===== config.mk =====
export PLATFORM = asap7
export DESIGN_NAME = vend_dispense_ctrl_flat
export DESIGN_NICKNAME = d
export VERILOG_FILES = /design/src/rtl/vend_dispense_if.sv /design/src/rtl/vend_dispense_ctrl.sv /design/src/flat_wrapper.sv
export SDC_FILE = /design/constraint.sdc
export NUM_CORES = 1
export LEC_CHECK = 0
export ABC_AREA = 1
export CAP_MARGIN = 40
export CORE_ASPECT_RATIO = 0.9
export CORE_MARGIN = 1
export CORE_UTILIZATION = 30
export CORNER = TC
export CTS_CLUSTER_DIAMETER = 20
export DETAILED_ROUTE_END_ITERATION = 16
export DONT_BUFFER_PORTS = 1
export PLACE_DENSITY_LB_ADDON = 0.25
export SYNTH_ARGS = -nofsm -noshare
export SYNTH_HDL_FRONTEND = slang
export SYNTH_SLANG_ARGS = --single-unit
export TNS_END_PERCENT = 20

===== constraint.sdc =====
# times in ps, capacitances in fF
create_clock -name clk -period 796 [get_ports clk]
set_clock_uncertainty 15 [all_clocks]
set_input_delay 119.4 -clock clk [delete_from_list [all_inputs] [get_ports clk]]
set_output_delay 119.4 -clock clk [all_outputs]
set_load 3 [all_outputs]

===== src/rtl/vend_dispense_if.sv =====
// Bundle between the coin FSM / actuator drivers and the dispense controller.
// Strobes are sampled every clock. There is no ready/valid pairing: a strobe seen while busy=1 is dropped.
interface vend_dispense_if #(
  parameter int CW = 3
);
  logic          s;
  logic          r;
  logic [CW-1:0] chg;
  logic          prod_sense;
  logic          prod_rel;
  logic          nkl_eject;
  logic          busy;
  logic          done;
  logic          fault;
  logic [2:0]    state_dbg;

  modport master (
    output s, r, chg, prod_sense,
    input  prod_rel, nkl_eject, busy, done, fault, state_dbg
  );

  modport slave (
    input  s, r, chg, prod_sense,
    output prod_rel, nkl_eject, busy, done, fault, state_dbg
  );
endinterface


===== src/rtl/vend_dispense_ctrl.sv =====
// Sequences the product-release solenoid, waits for the drop sensor, then ejects owed change one nickel at a time.
// Every output is registered from the next state, so each one changes on the same edge as the state.
module vend_dispense_ctrl #(
  parameter int CW        = 3,
  parameter int PULSE_CYC = 4,
  parameter int GAP_CYC   = 2,
  parameter int DROP_TO   = 16
) (
  input  logic           clk,
  input  logic           rst,
  vend_dispense_if.slave bus
);
  localparam int MAX_PG  = (PULSE_CYC > GAP_CYC) ? PULSE_CYC : GAP_CYC;
  localparam int CNT_MAX = (MAX_PG > DROP_TO) ? MAX_PG : DROP_TO;
  localparam int CTW     = $clog2(CNT_MAX + 1);

  typedef enum logic [2:0] {
    IDLE      = 3'd0,
    VEND      = 3'd1,
    WAIT_DROP = 3'd2,
    CHG_ON    = 3'd3,
    CHG_GAP   = 3'd4,
    DONE      = 3'd5
  } state_t;

  state_t         state_q, state_d;
  logic [CTW-1:0] cnt_q, cnt_d;
  logic [CW-1:0]  rem_q, rem_d;
  logic           fault_q, fault_d;
  logic           prod_rel_q, nkl_eject_q, busy_q, done_q;

  always_comb begin
    state_d = state_q;
    cnt_d   = cnt_q + CTW'(1);
    rem_d   = rem_q;
    fault_d = fault_q;
    case (state_q)
      IDLE: begin
        cnt_d = '0;
        // A sell takes priority over a return, and chg is captured once either way.
        if (bus.s) begin
          rem_d   = bus.chg;
          state_d = VEND;
        end else if (bus.r) begin
          rem_d   = bus.chg;
          state_d = (bus.chg != '0) ? CHG_ON : DONE;
        end
      end
      VEND: begin
        if (cnt_q == CTW'(PULSE_CYC - 1)) begin
          cnt_d   = '0;
          state_d = WAIT_DROP;
        end
      end
      WAIT_DROP: begin
        if (bus.prod_sense || (cnt_q == CTW'(DROP_TO - 1))) begin
          if (!bus.prod_sense) fault_d = 1'b1;
          cnt_d   = '0;
          state_d = (rem_q != '0) ? CHG_ON : DONE;
        end
      end
      CHG_ON: begin
        if (cnt_q == CTW'(PULSE_CYC - 1)) begin
          cnt_d   = '0;
          rem_d   = rem_q - CW'(1);
          state_d = (rem_q != CW'(1)) ? CHG_GAP : DONE;
        end
      end
      CHG_GAP: begin
        if (cnt_q == CTW'(GAP_CYC - 1)) begin
          cnt_d   = '0;
          state_d = CHG_ON;
        end
      end
      DONE: begin
        cnt_d   = '0;
        state_d = IDLE;
      end
      default: begin
        cnt_d   = '0;
        state_d = IDLE;
      end
    endcase
  end

  always_ff @(posedge clk or negedge rst) begin
    if (!rst) begin
      state_q     <= IDLE;
      cnt_q       <= '0;
      rem_q       <= '0;
      fault_q     <= 1'b0;
      prod_rel_q  <= 1'b0;
      nkl_eject_q <= 1'b0;
      busy_q      <= 1'b0;
      done_q      <= 1'b0;
    end else begin
      state_q     <= state_d;
      cnt_q       <= cnt_d;
      rem_q       <= rem_d;
      fault_q     <= fault_d;
      prod_rel_q  <= (state_d == VEND);
      nkl_eject_q <= (state_d == CHG_ON);
      busy_q      <= (state_d != IDLE) && (state_d != DONE);
      done_q      <= (state_d == DONE);
    end
  end

  assign bus.prod_rel  = prod_rel_q;
  assign bus.nkl_eject = nkl_eject_q;
  assign bus.busy      = busy_q;
  assign bus.done      = done_q;
  assign bus.fault     = fault_q;
  assign bus.state_dbg = state_q;
endmodule


===== src/flat_wrapper.sv =====
// flat-port wrapper written by rule: the top's interface ports become plain ports
module vend_dispense_ctrl_flat 
#(
  parameter int CW        = 3,
  parameter int PULSE_CYC = 4,
  parameter int GAP_CYC   = 2,
  parameter int DROP_TO   = 16
)
  (clk, rst, bus_s, bus_r, bus_chg, bus_prod_sense, bus_prod_rel, bus_nkl_eject, bus_busy, bus_done, bus_fault, bus_state_dbg);
  vend_dispense_if #(.CW(CW)) bus_i ();
  input  logic clk;
  input  logic rst;
  input wire logic [$bits(bus_i.s)-1:0] bus_s;
  input wire logic [$bits(bus_i.r)-1:0] bus_r;
  input wire logic [$bits(bus_i.chg)-1:0] bus_chg;
  input wire logic [$bits(bus_i.prod_sense)-1:0] bus_prod_sense;
  output wire logic [$bits(bus_i.prod_rel)-1:0] bus_prod_rel;
  output wire logic [$bits(bus_i.nkl_eject)-1:0] bus_nkl_eject;
  output wire logic [$bits(bus_i.busy)-1:0] bus_busy;
  output wire logic [$bits(bus_i.done)-1:0] bus_done;
  output wire logic [$bits(bus_i.fault)-1:0] bus_fault;
  output wire logic [$bits(bus_i.state_dbg)-1:0] bus_state_dbg;
  assign bus_i.s = bus_s;
  assign bus_i.r = bus_r;
  assign bus_i.chg = bus_chg;
  assign bus_i.prod_sense = bus_prod_sense;
  assign bus_prod_rel = bus_i.prod_rel;
  assign bus_nkl_eject = bus_i.nkl_eject;
  assign bus_busy = bus_i.busy;
  assign bus_done = bus_i.done;
  assign bus_fault = bus_i.fault;
  assign bus_state_dbg = bus_i.state_dbg;
  vend_dispense_ctrl #(.CW(CW), .PULSE_CYC(PULSE_CYC), .GAP_CYC(GAP_CYC), .DROP_TO(DROP_TO)) u_core (.clk(clk), .rst(rst), .bus(bus_i));
endmodule

==> flow_summary.json, run 1 <==
{
  "die_x_um": 10.1,
  "vias": 1050,
  "dpl.hpwl_um": 240,
  "drt_pre_antenna_iters": 2,
  "drive_above_1_share_pct": 25.8,
  "grt_use_total_pct": 4.07,
  "die_height_um": 9.30,
  "drv_slew": 0,
  "vias_per_cell": 5.17,
  "status": "complete, no violations",
  "cpPeakStageDelay_ps": 106,
  "drc": 0,
  "io_pins": 16,
  "critPathBufInv": 0,
  "rsz0062_at_grt": "no",
  "fin_nets": 160,
  "cp_num_cells": 8,
  "ys_types": 29,
  "ant_nets": 0,
  "cts_tree": "done",
  "grt_max_degree": 17,
  "grt_pass1_vias": 1039,
  "grt_first_pass_wirelength_um": 473,
  "ir_worst_vdd_uv": 1160,
  "cts_max_level": 1,
  "worstSkewPairLatency_ps": 45,
  "synthesis.area_um2": 17.8,
  "required_ps": 809,
  "drv_cap": 0,
  "hold_buffers": 0,
  "hold_class": "in2async",
  "syn_avg_cell_area_um2": 0.134,
  "p_leak_uw": 0.0129,
  "reg2regPathDepth": 8,
  "power.density_mw_per_mm2": 7970,
  "postCtsSetupBuffers": 0,
  "cts_root_buffer": "BUFx2",
  "synth_seq_cells": 16,
  "seq_area_frac_synth_pct": 34.1,
  "cp-end-kind": "flip-flop",
  "cts_resized": 0,
  "die_area_um2": 94.1,
  "grt.overflow.total": 0,
  "clockBufferDepth": 2,
  "power_uw": 161,
  "finalInstanceArea_um2": 20.2,
  "timing.fmax_ghz": 3.12,
  "slew_headroom_pct": 66.0,
  "wl_m3_um": 124,
  "gp_congestion": 0.497,
  "critPathTopFamily": "simple AND/OR/NAND/NOR gates",
  "synth.top_cell.area_share_pct": 34.1,
  "worstSetupPathType": "reg2reg",
  "cts_buffers": 3,
  "setup_viol": 0,
  "clkSinkCount": 16,
  "post-route-min-period_ps": 321,
  "crit_path_max_fanout": 8,
  "worstPathArrival_ps": 333,
  "worst_setup_path_start_kind": "flip-flop",
  "wl_m2_um": 123,
  "wl_per_cell_um": 1.41,
  "initial_utilization_pct": 31.5,
  "period_share_pct": 40.3,
  "coreArea_um2": 56.5,
  "port_buffers": 0,
  "drtIter0Drc": 4,
  "fin_tns_setup_ps": 0,
  "fillers": 276,
  "maxUsedRoutingLayer": "M5",
  "hold_violations": 0,
  "place_area_um2": 19.8,
  "antenna_cells": 0,
  "syn_inst": 133,
  "yosysWarnings": 1,
  "tightest_slew_ps": 109,
  "syn2layout_area_growth_pct": 13.6,
  "m4WireLength_um": 24,
  "yosys.area.top_type": "DFFASRHQNx1",
  "crit_chain": "NAND2x2 > NOR2x1 > NAND2x1 > NAND2x1 > NOR2x1 > AND2x4 > OAI21x1 > NAND2x2",
  "totalWireLength_um": 286,
  "slowest_stage": "DFFASRHQNx1",
  "clk_transition_reported_paths_ps": 30,
  "synthTopCellsByArea": "DFFASRHQNx1 34%, NAND2x1 8.9%, NOR2x1 5.9%",
  "rows": 26
}
state kept, by name (all words and copies together), names as in the netlist:
register,flops
u_core.bus.busy,1
u_core.rem_q,3
u_core.bus.prod_rel,1
u_core.bus.state_dbg,3
u_core.cnt_q,5
u_core.bus.fault,1
u_core.bus.done,1
u_core.bus.nkl_eject,1
cell usage in the layout, fill, tap and decap left out, types with 2 or more instances in the layout:
cell / n
INVx2: 3
INVx3: 2
INVx1: 20
TIEHIx1: 16
AND3x2: 3
AND2x4: 2
AO21x1: 5
DFFASRHQNx1: 16
OA21x2: 3
OAI21x1: 5
AND2x2: 4
NAND2x2: 7
AOI21x1: 5
NAND3x1: 5
NOR2x1: 12
BUFx2: 3
NOR3x1: 5
NOR2x2: 4
XOR2x2: 3
NAND2x1: 18
path summary, 6_finish.rpt:
kind / slack (ps) / endpoint / start
worst max-delay path: 475 / u_core.bus.busy$_DFF_PN0_ / u_core.bus.state_dbg[1]$_DFF_PN0_
worst min-delay path: 31 / u_core.bus.state_dbg[1]$_DFF_PN0_ / rst
worst max register to register: 475 / u_core.bus.busy$_DFF_PN0_ / u_core.bus.state_dbg[1]$_DFF_PN0_
worst min register to register: 52 / u_core.rem_q[1]$_DFFE_PN0P_ / u_core.rem_q[1]$_DFFE_PN0P_
max in group asynchronous: 719 / u_core.bus.fault$_DFFE_PN0P_ / rst
min in group clk: 52 / u_core.rem_q[1]$_DFFE_PN0P_ / u_core.rem_q[1]$_DFFE_PN0P_
power by group:
group          total [uW]  internal [uW]  switching (uW)
clock                15.9           8.08            7.77
combinational        96.2           36.8            59.4
sequential           48.9           34.9            14.0
cell type report:
type / instances / area, um2 / share of cell area (%)
tie: 16 / 0.700 / 3.46
clock buffer: 4 / 0.394 / 1.95
inverter: 27 / 1.39 / 6.85
tap: 52 / 1.52 / 7.50
multi-input combinational: 88 / 10.1 / 50.2
sequential: 16 / 6.07 / 30.0
cell families after synthesis:
logic type	Yosys count	share of synthesized area [%]
compound gates	20	12.5
simple gates	65	41.8
xor+xnor	3	2.70
buf+inv	28	8.61
other cells	1	0.246
flops	16	34.1
synth_stat cells:
library cell  count
BUFx6f            1
AND3x1            1
OR2x2             1
AND2x2            4
NAND3x1           5
INVx4             1
INVx1            20
INVx3             2
OA21x2            3
AOI211x1          1
NOR2x2            4
NAND2x2           7
OR3x1             1
AND3x2            3
DFFASRHQNx1      16
OAI22x1           1
AND2x4            2
NOR3x1            5
INVx2             3
XOR2x2            3
NAND3x2           1
AOI21x1           5
AO21x1            5
OR4x1             1
TIEHIx1           1
INVx5             1
OAI21x1           5
NAND2x1          18
NOR2x1           12
per-layer routing:
| layer | up-vias | GRT usage (%) |
|---|---|---|
| M1 | 428 | - |
| M2 | 575 | 9.62 |
| M3 | 38 | 7.02 |
| M4 | 9 | 1.45 |
| M5 | 0 | 1.98 |
| M6 | 0 | 0 |
| M7 | - | 0 |
per-stage QoR:
stage | worst slack, ps | util, % | std cells | hold slack, ps
floorplan | 497 | - | 148 | 51.0
global placement | 485 | 35.1 | 199 | 53.8
detailed placement | 479 | 35.1 | 199 | 54.3
CTS | 474 | 35.8 | 203 | 29.9
global route | 465 | 35.8 | 203 | 27.3
finish | 475 | 35.8 | 203 | 30.9
Power figures use the tool's default switching activity.
==> inputs of run 2 (changes only) <==
==> constraint.sdc (replaced) <==
# times in ps, capacitances in fF
create_clock -name clk -period 279 [get_ports clk]
set_clock_uncertainty 15 [all_clocks]
set_input_delay 41.85 -clock clk [delete_from_list [all_inputs] [get_ports clk]]
set_output_delay 41.85 -clock clk [all_outputs]
set_load 3 [all_outputs]
==> run 2 against run 1 <==
Net effect:
- the run now ends with setup timing unresolved
- largest power group unchanged
- combinational power rose to 3.9 times the previous value
- sequential share of layout area fell by 4.3 points
- hold slack got worse by 29 ps
- sequential power rose to 2.6 times the previous value
- maximum frequency rose by 15%
- highest routed layer unchanged
- die area did not move
- register-to-register slack got worse by 480 ps
- flip-flop and latch count did not move
- via count rose by 15%
==> flow_summary.json, run 2 (synthesized netlist as in run 1, its figures left out) <==
{
  "status": "finished, violations left",
  "violations": "setup timing",
  "totalWireLength_um": 330,
  "cts_buffers": 3,
  "dp.cells": 218,
  "largest_register_ffs": 5,
  "reg2regPathDepth": 9,
  "slowest_stage": "DFFASRHQNx1",
  "grt.m3_usage_pct": 9.38,
  "drive_above_1_share_pct": 42.2,
  "coreArea_um2": 56.5,
  "setup_slack_ps": -0.0712,
  "timing.fmax_ghz": 3.58,
  "fin_util_pct": 41.8,
  "io_pins": 16,
  "clockBufferDepth": 2,
  "worstSetupPathType": "reg2reg",
  "final_cell_mix": "29 x BUFx3, 20 x INVx1, 18 x NAND2x1, 16 x DFFASRHQNx1, 16 x TIEHIx1",
  "cp-end-kind": "flip-flop",
  "required_ps": 292,
  "grt_pass1_vias": 1174,
  "worst_setup_path_start_kind": "flip-flop",
  "power.density_mw_per_mm2": 23100,
  "die_height_um": 9.30,
  "ant_nets": 0,
  "p_leak_uw": 0.0180,
  "vias": 1211,
  "r2r_setup_slack_ps": -0.07,
  "timing.rr.start": "u_core.bus.state_dbg[0]$_DFF_PN0_",
  "critPathBufInv": 3,
  "hold_class": "in2reg",
  "slew_headroom_pct": 81.2,
  "hold_violations": 0,
  "crit_path_max_fanout": 5,
  "cts_max_level": 1,
  "drc": 0,
  "rows": 26,
  "tightest_slew_ps": 60.3,
  "ir_worst_vdd_uv": 3790,
  "post-route-min-period_ps": 279,
  "clk_transition_reported_paths_ps": 32,
  "gp_congestion": 0.505,
  "crit_start": "u_core.bus.state_dbg[0]$_DFF_PN0_",
  "cpPeakStageDelay_ps": 86,
  "regMostFlops": "u_core.cnt_q",
  "dpl.hpwl_um": 269,
  "final_cell_count_no_fill": 239,
  "rsz0062_at_grt": "yes",
  "drt_pre_antenna_iters": 2,
  "setup_viol": 1,
  "cp_num_cells": 9,
  "drv_slew": 0,
  "grt_max_degree": 12,
  "initial_utilization_pct": 31.5,
  "rr_endpoint": "u_core.rem_q[0]$_DFFE_PN0P_",
  "cts_root_buffer": "BUFx2",
  "whs_path_depth": 3,
  "vias_per_cell": 5.07,
  "wl_per_cell_um": 1.38,
  "worstSetupEndpoint": "u_core.rem_q[0]$_DFFE_PN0P_",
  "critPathTopFamily": "flip-flops",
  "die_area_um2": 94.1,
  "fin_nets": 196,
  "drv_cap": 0,
  "final_common_cell": "BUFx3",
  "drtIter0Drc": 30,
  "worstSkewPairLatency_ps": 46,
  "period_share_pct": 100,
  "port_buffers": 0,
  "syn2layout_area_growth_pct": 32.8,
  "grt_util_m2_pct": 9.86,
  "grt_first_pass_wirelength_um": 538,
  "grt-busiest-layer": "M2",
  "clkSinkCount": 16,
  "crit_chain": "INVx5 > NAND2x2 > NOR2x2 > INVx4 > NOR2x2 > INVx2 > NAND2x2 > OA21x2 > AO21x1",
  "worstPathArrival_ps": 292,
  "power_uw": 546,
  "die_x_um": 10.1,
  "grt_use_m4_pct": 1.80,
  "grt.overflow.total": 0,
  "grt_use_total_pct": 4.58,
  "antenna_cells": 0,
  "cts_tree": "done"
}
==> run 2: cell types whose count changed in the layout (fill, tap and decap cells not counted), sizes merged <==
cell  previous run  this run
BUF              4        40
==> run 2: worst reg2reg max path: stages (launching register included) <==
cell and delay (ps):
DFFASRHQNx1 86, INVx5 18, NAND2x2 18, NOR2x2 21
INVx4 11, NOR2x2 15, INVx2 12, NAND2x2 17
OA21x2 29, AO21x1 19
==> run 2: repair_timing <==
action / in CTS / in global routing
pin swaps: 6 / 10
endpoints found under the setup margin: 3 / 9
hold buffers: 5 / 1
hold endpoints to repair: 17 / 1
setup buffers: 1 / 10
gates resized for setup: 0 / 4
==> run 2: stage by stage <==
| stage | hold slack (ps) | TNS, ps | worst slack [ps] | area [um2] |
|---|---|---|---|---|
| 2_1_floorplan | 5.69 | 0 | 0.626 | 18.5 |
| 3_3_place_gp | 6.10 | -5.43 | -5.43 | 21.6 |
| 3_5_place_dp | 6.11 | -8.46 | -8.46 | 21.6 |
| 4_1_cts | 0.282 | -14.4 | -7.87 | 22.4 |
| 5_1_grt | 0.958 | -28.3 | -8.71 | 23.6 |
| 6_report | 1.65 | -0.0712 | -0.0712 | 23.6 |
==> run 2: power by group <==
part / switching [uW] / leakage, uW / internal (uW)
combinational: 204 / 0.0149 / 169
sequential: 27.9 / 0.00266 / 99.4
clock: 22.8 / 0.000443 / 23.1
==> run 2: metal layers <==
metal  wire length [um]  vias to the layer above
M1                    -                      500
M2                  130                      663
M3                  167                       37
M4                   18                       11
M5                   12                        0
M6                    0                        0
M7                    0                        -
==> run 2: cell type report <==
type	instances	area, um2
tie cells	16	0.700
well taps	52	1.52
fillers	304	32.9
repair buffers	36	3.12
clock buffers	4	0.394
multi-input cells	88	10.4
inverters	27	1.39
flip-flops and latches	16	6.07
==> run 2: worst min path at each step <==
stage                     slack (ps)                           end           start
after floorplan                    6     u_core.bus.busy$_DFF_PN0_             rst
after detailed placement           6  u_core.bus.fault$_DFFE_PN0P_             rst
after global routing               1   u_core.rem_q[0]$_DFFE_PN0P_      bus_chg[0]
final                              2   u_core.rem_q[0]$_DFFE_PN0P_      bus_chg[0]
after global placement             6  u_core.bus.fault$_DFFE_PN0P_             rst
after CTS                        0.3  u_core.bus.fault$_DFFE_PN0P_  bus_prod_sense
==> inputs of run 3 (changes only) <==
--- a/config.mk
+++ b/config.mk
@@ -7,6 +7,8 @@
 export LEC_CHECK = 0
 export ABC_AREA = 1
 export CAP_MARGIN = 40
+export CELL_PAD_IN_SITES_DETAIL_PLACEMENT = 0
+export CELL_PAD_IN_SITES_GLOBAL_PLACEMENT = 1
 export CORE_ASPECT_RATIO = 0.9
 export CORE_MARGIN = 1
 export CORE_UTILIZATION = 30
==> run 3 against run 2 <==
Net effect:
- the flow still finishes with violations (setup timing)
- via count down 3.1%
- final area down 2.8%
- sequential power about the same
- first-iteration DRC count down 80%
- register-to-register slack worse by 2 ps
- clock-buffer cell count unchanged
- flip-flop and latch count unchanged
- combinational power down 5%
- total power down 3.7%
- global-route usage down 0.087 points
- critical endpoint is now u_core.bus.busy$_DFF_PN0_
- largest cell class unchanged
==> flow_summary.json, run 3 (synthesized netlist as in run 1, its figures left out) <==
{
  "status": "finished, violations left",
  "violations": "setup timing",
  "post-route-min-period_ps": 281,
  "hold_violations": 0,
  "drv_slew": 0,
  "reg2regPathDepth": 8,
  "hold_path_startpoint": "bus_chg[0]",
  "dpl.hpwl_um": 258,
  "gp_congestion": 0.530,
  "holdWs_ps": 2.47,
  "grt.overflow.total": 0,
  "worst_setup_path_start_kind": "flip-flop",
  "antenna_cells": 0,
  "required_ps": 291,
  "fin_tns_setup_ps": -1.76,
  "rsz0062_at_grt": "yes",
  "crit_path_max_fanout": 4,
  "wl_m3_um": 147,
  "wl_m2_um": 136,
  "hold_class": "in2reg",
  "final_common_cell": "BUFx3",
  "initial_utilization_pct": 31.5,
  "p_clk_share_pct": 8.6,
  "timing.fmax_ghz": 3.56,
  "die_area_um2": 94.1,
  "drtIter0Drc": 6,
  "grt_max_degree": 14,
  "worstPathArrival_ps": 293,
  "hold_end": "u_core.rem_q[0]$_DFFE_PN0P_",
  "p_leak_uw": 0.0174,
  "grt_use_total_pct": 4.49,
  "slowest_stage": "DFFASRHQNx1",
  "maxUsedRoutingLayer": "M5",
  "tightest_slew_ps": 61.8,
  "clkSinkCount": 16,
  "die_x_um": 10.1,
  "fin_nets": 189,
  "cts_buffers": 3,
  "final_cell_mix": "21 x BUFx3, 19 x INVx1, 17 x NAND2x1, 16 x DFFASRHQNx1, 16 x TIEHIx1",
  "place_ws_ps": -4.21,
  "worstSkewPairLatency_ps": 44,
  "combPwrFrac_pct": 67.6,
  "regMostFlops": "u_core.cnt_q",
  "coreArea_um2": 56.5,
  "rr_endpoint": "u_core.bus.busy$_DFF_PN0_",
  "wl_per_cell_um": 1.37,
  "ir_worst_vdd_uv": 3930,
  "power.density_mw_per_mm2": 22900,
  "largest_register_ffs": 5,
  "critPathTopFamily": "simple AND/OR/NAND/NOR gates",
  "totalWireLength_um": 318,
  "cts_max_level": 1,
  "rows": 26,
  "cts_tree": "done",
  "clk_transition_reported_paths_ps": 31,
  "m4WireLength_um": 26,
  "cts_root_buffer": "BUFx2",
  "timing.rr.start": "u_core.cnt_q[0]$_DFF_PN0_",
  "grt_first_pass_wirelength_um": 534,
  "r2r_setup_slack_ps": -2,
  "port_buffers": 0,
  "worstSetupPathType": "reg2reg",
  "critPathBufInv": 0,
  "period_share_pct": 101,
  "p_sw_share_pct": 47.2,
  "die_height_um": 9.30,
  "slew_headroom_pct": 80.7,
  "p_int_uw": 277,
  "setup_slack_ps": -1.76,
  "syn2layout_area_growth_pct": 29.1,
  "vias_per_cell": 5.06,
  "cp-end-kind": "flip-flop",
  "seq_power_share_pct": 23.8,
  "drv_cap": 0,
  "power_uw": 526,
  "cpPeakStageDelay_ps": 83,
  "ant_nets": 0,
  "drive_above_1_share_pct": 40.0,
  "crit_chain": "NOR2x2 > AND2x4 > AOI21x1 > NOR2x2 > NAND2x2 > AND2x4 > OAI21x1 > NAND2x2",
  "io_pins": 16,
  "drc": 0,
  "whs_path_depth": 3,
  "drt_pre_antenna_iters": 3,
  "fin_util_pct": 40.7,
  "clockBufferDepth": 2,
  "p_switching_uw": 248,
  "grt_pass1_vias": 1203,
  "fillers": 300,
  "vias": 1173,
  "setup_viol": 1
}
[run 3: cell count changes in the layout (fill, tap and decap cells not counted), sizes merged]
| cell | previous run | this run |
|---|---|---|
| BUF | 40 | 33 |
[run 3: final cells by class]
type | instances | area, um2 | area share, %
clock buffer | 4 | 0.394 | 1.71
tie | 16 | 0.700 | 3.05
multi-input combinational | 88 | 10.3 | 45.0
sequential | 16 | 6.07 | 26.4
timing repair buffer | 29 | 2.57 | 11.2
tap | 52 | 1.52 | 6.60
inverter | 27 | 1.40 | 6.10
[run 3: per-layer routing]
| metal | track usage, % | vias up |
|---|---|---|
| M2 | 11.1 | 638 |
| M5 | 1.48 | 0 |
| M3 | 8.32 | 45 |
| M1 | - | 486 |
| M7 | 0 | - |
| M6 | 0 | 0 |
| M4 | 1.01 | 4 |
[run 3: how the worst max path moves through the flow]
stage,start,end,slack (ps),cells past startpoint
floorplan,u_core.cnt_q[0]$_DFF_PN0_,u_core.bus.busy$_DFF_PN0_,0.6,8
finish,u_core.cnt_q[0]$_DFF_PN0_,u_core.bus.busy$_DFF_PN0_,-2,8
global placement,u_core.bus.state_dbg[1]$_DFF_PN0_,u_core.bus.busy$_DFF_PN0_,-6,9
detailed placement,u_core.bus.state_dbg[1]$_DFF_PN0_,u_core.bus.busy$_DFF_PN0_,-4,9
global route,u_core.bus.state_dbg[1]$_DFF_PN0_,u_core.bus.busy$_DFF_PN0_,-12,9
CTS,u_core.cnt_q[0]$_DFF_PN0_,u_core.bus.busy$_DFF_PN0_,-5,8
[run 3: stage by stage]
stage | cells | area, um2
finish | 232 | 23.0
global placement | 215 | 21.3
global route | 232 | 23.0
detailed placement | 215 | 21.3
floorplan | 148 | 18.5
CTS | 229 | 22.5
[run 3: worst reg2reg max path, delay by kind of cell (launching register included)]
family / cells / stage delay, ps
simple gates: 6 / 125
flops: 1 / 83
compound gates: 2 / 40
[run 3: power groups by stage]
stage | sequential (uW) | clock [uW] | combinational (uW)
after floorplan | 131 | 0 | 269
final | 125 | 45.2 | 355
after CTS | 128 | 46.8 | 335
after detailed placement | 133 | 0 | 318
after global placement | 133 | 0 | 317
after global routing | 127 | 49.1 | 373
[run 3: what timing repair did]
| item | in CTS | in global routing |
|---|---|---|
| setup buffers | 4 | 3 |
| gates cloned | 0 | 0 |
| hold buffers | 6 | 0 |
| pin swaps | 5 | 9 |
| hold endpoints to repair | 17 | 0 |
| gates resized for setup | 1 | 3 |
| endpoints found under the setup margin | 4 | 6 |
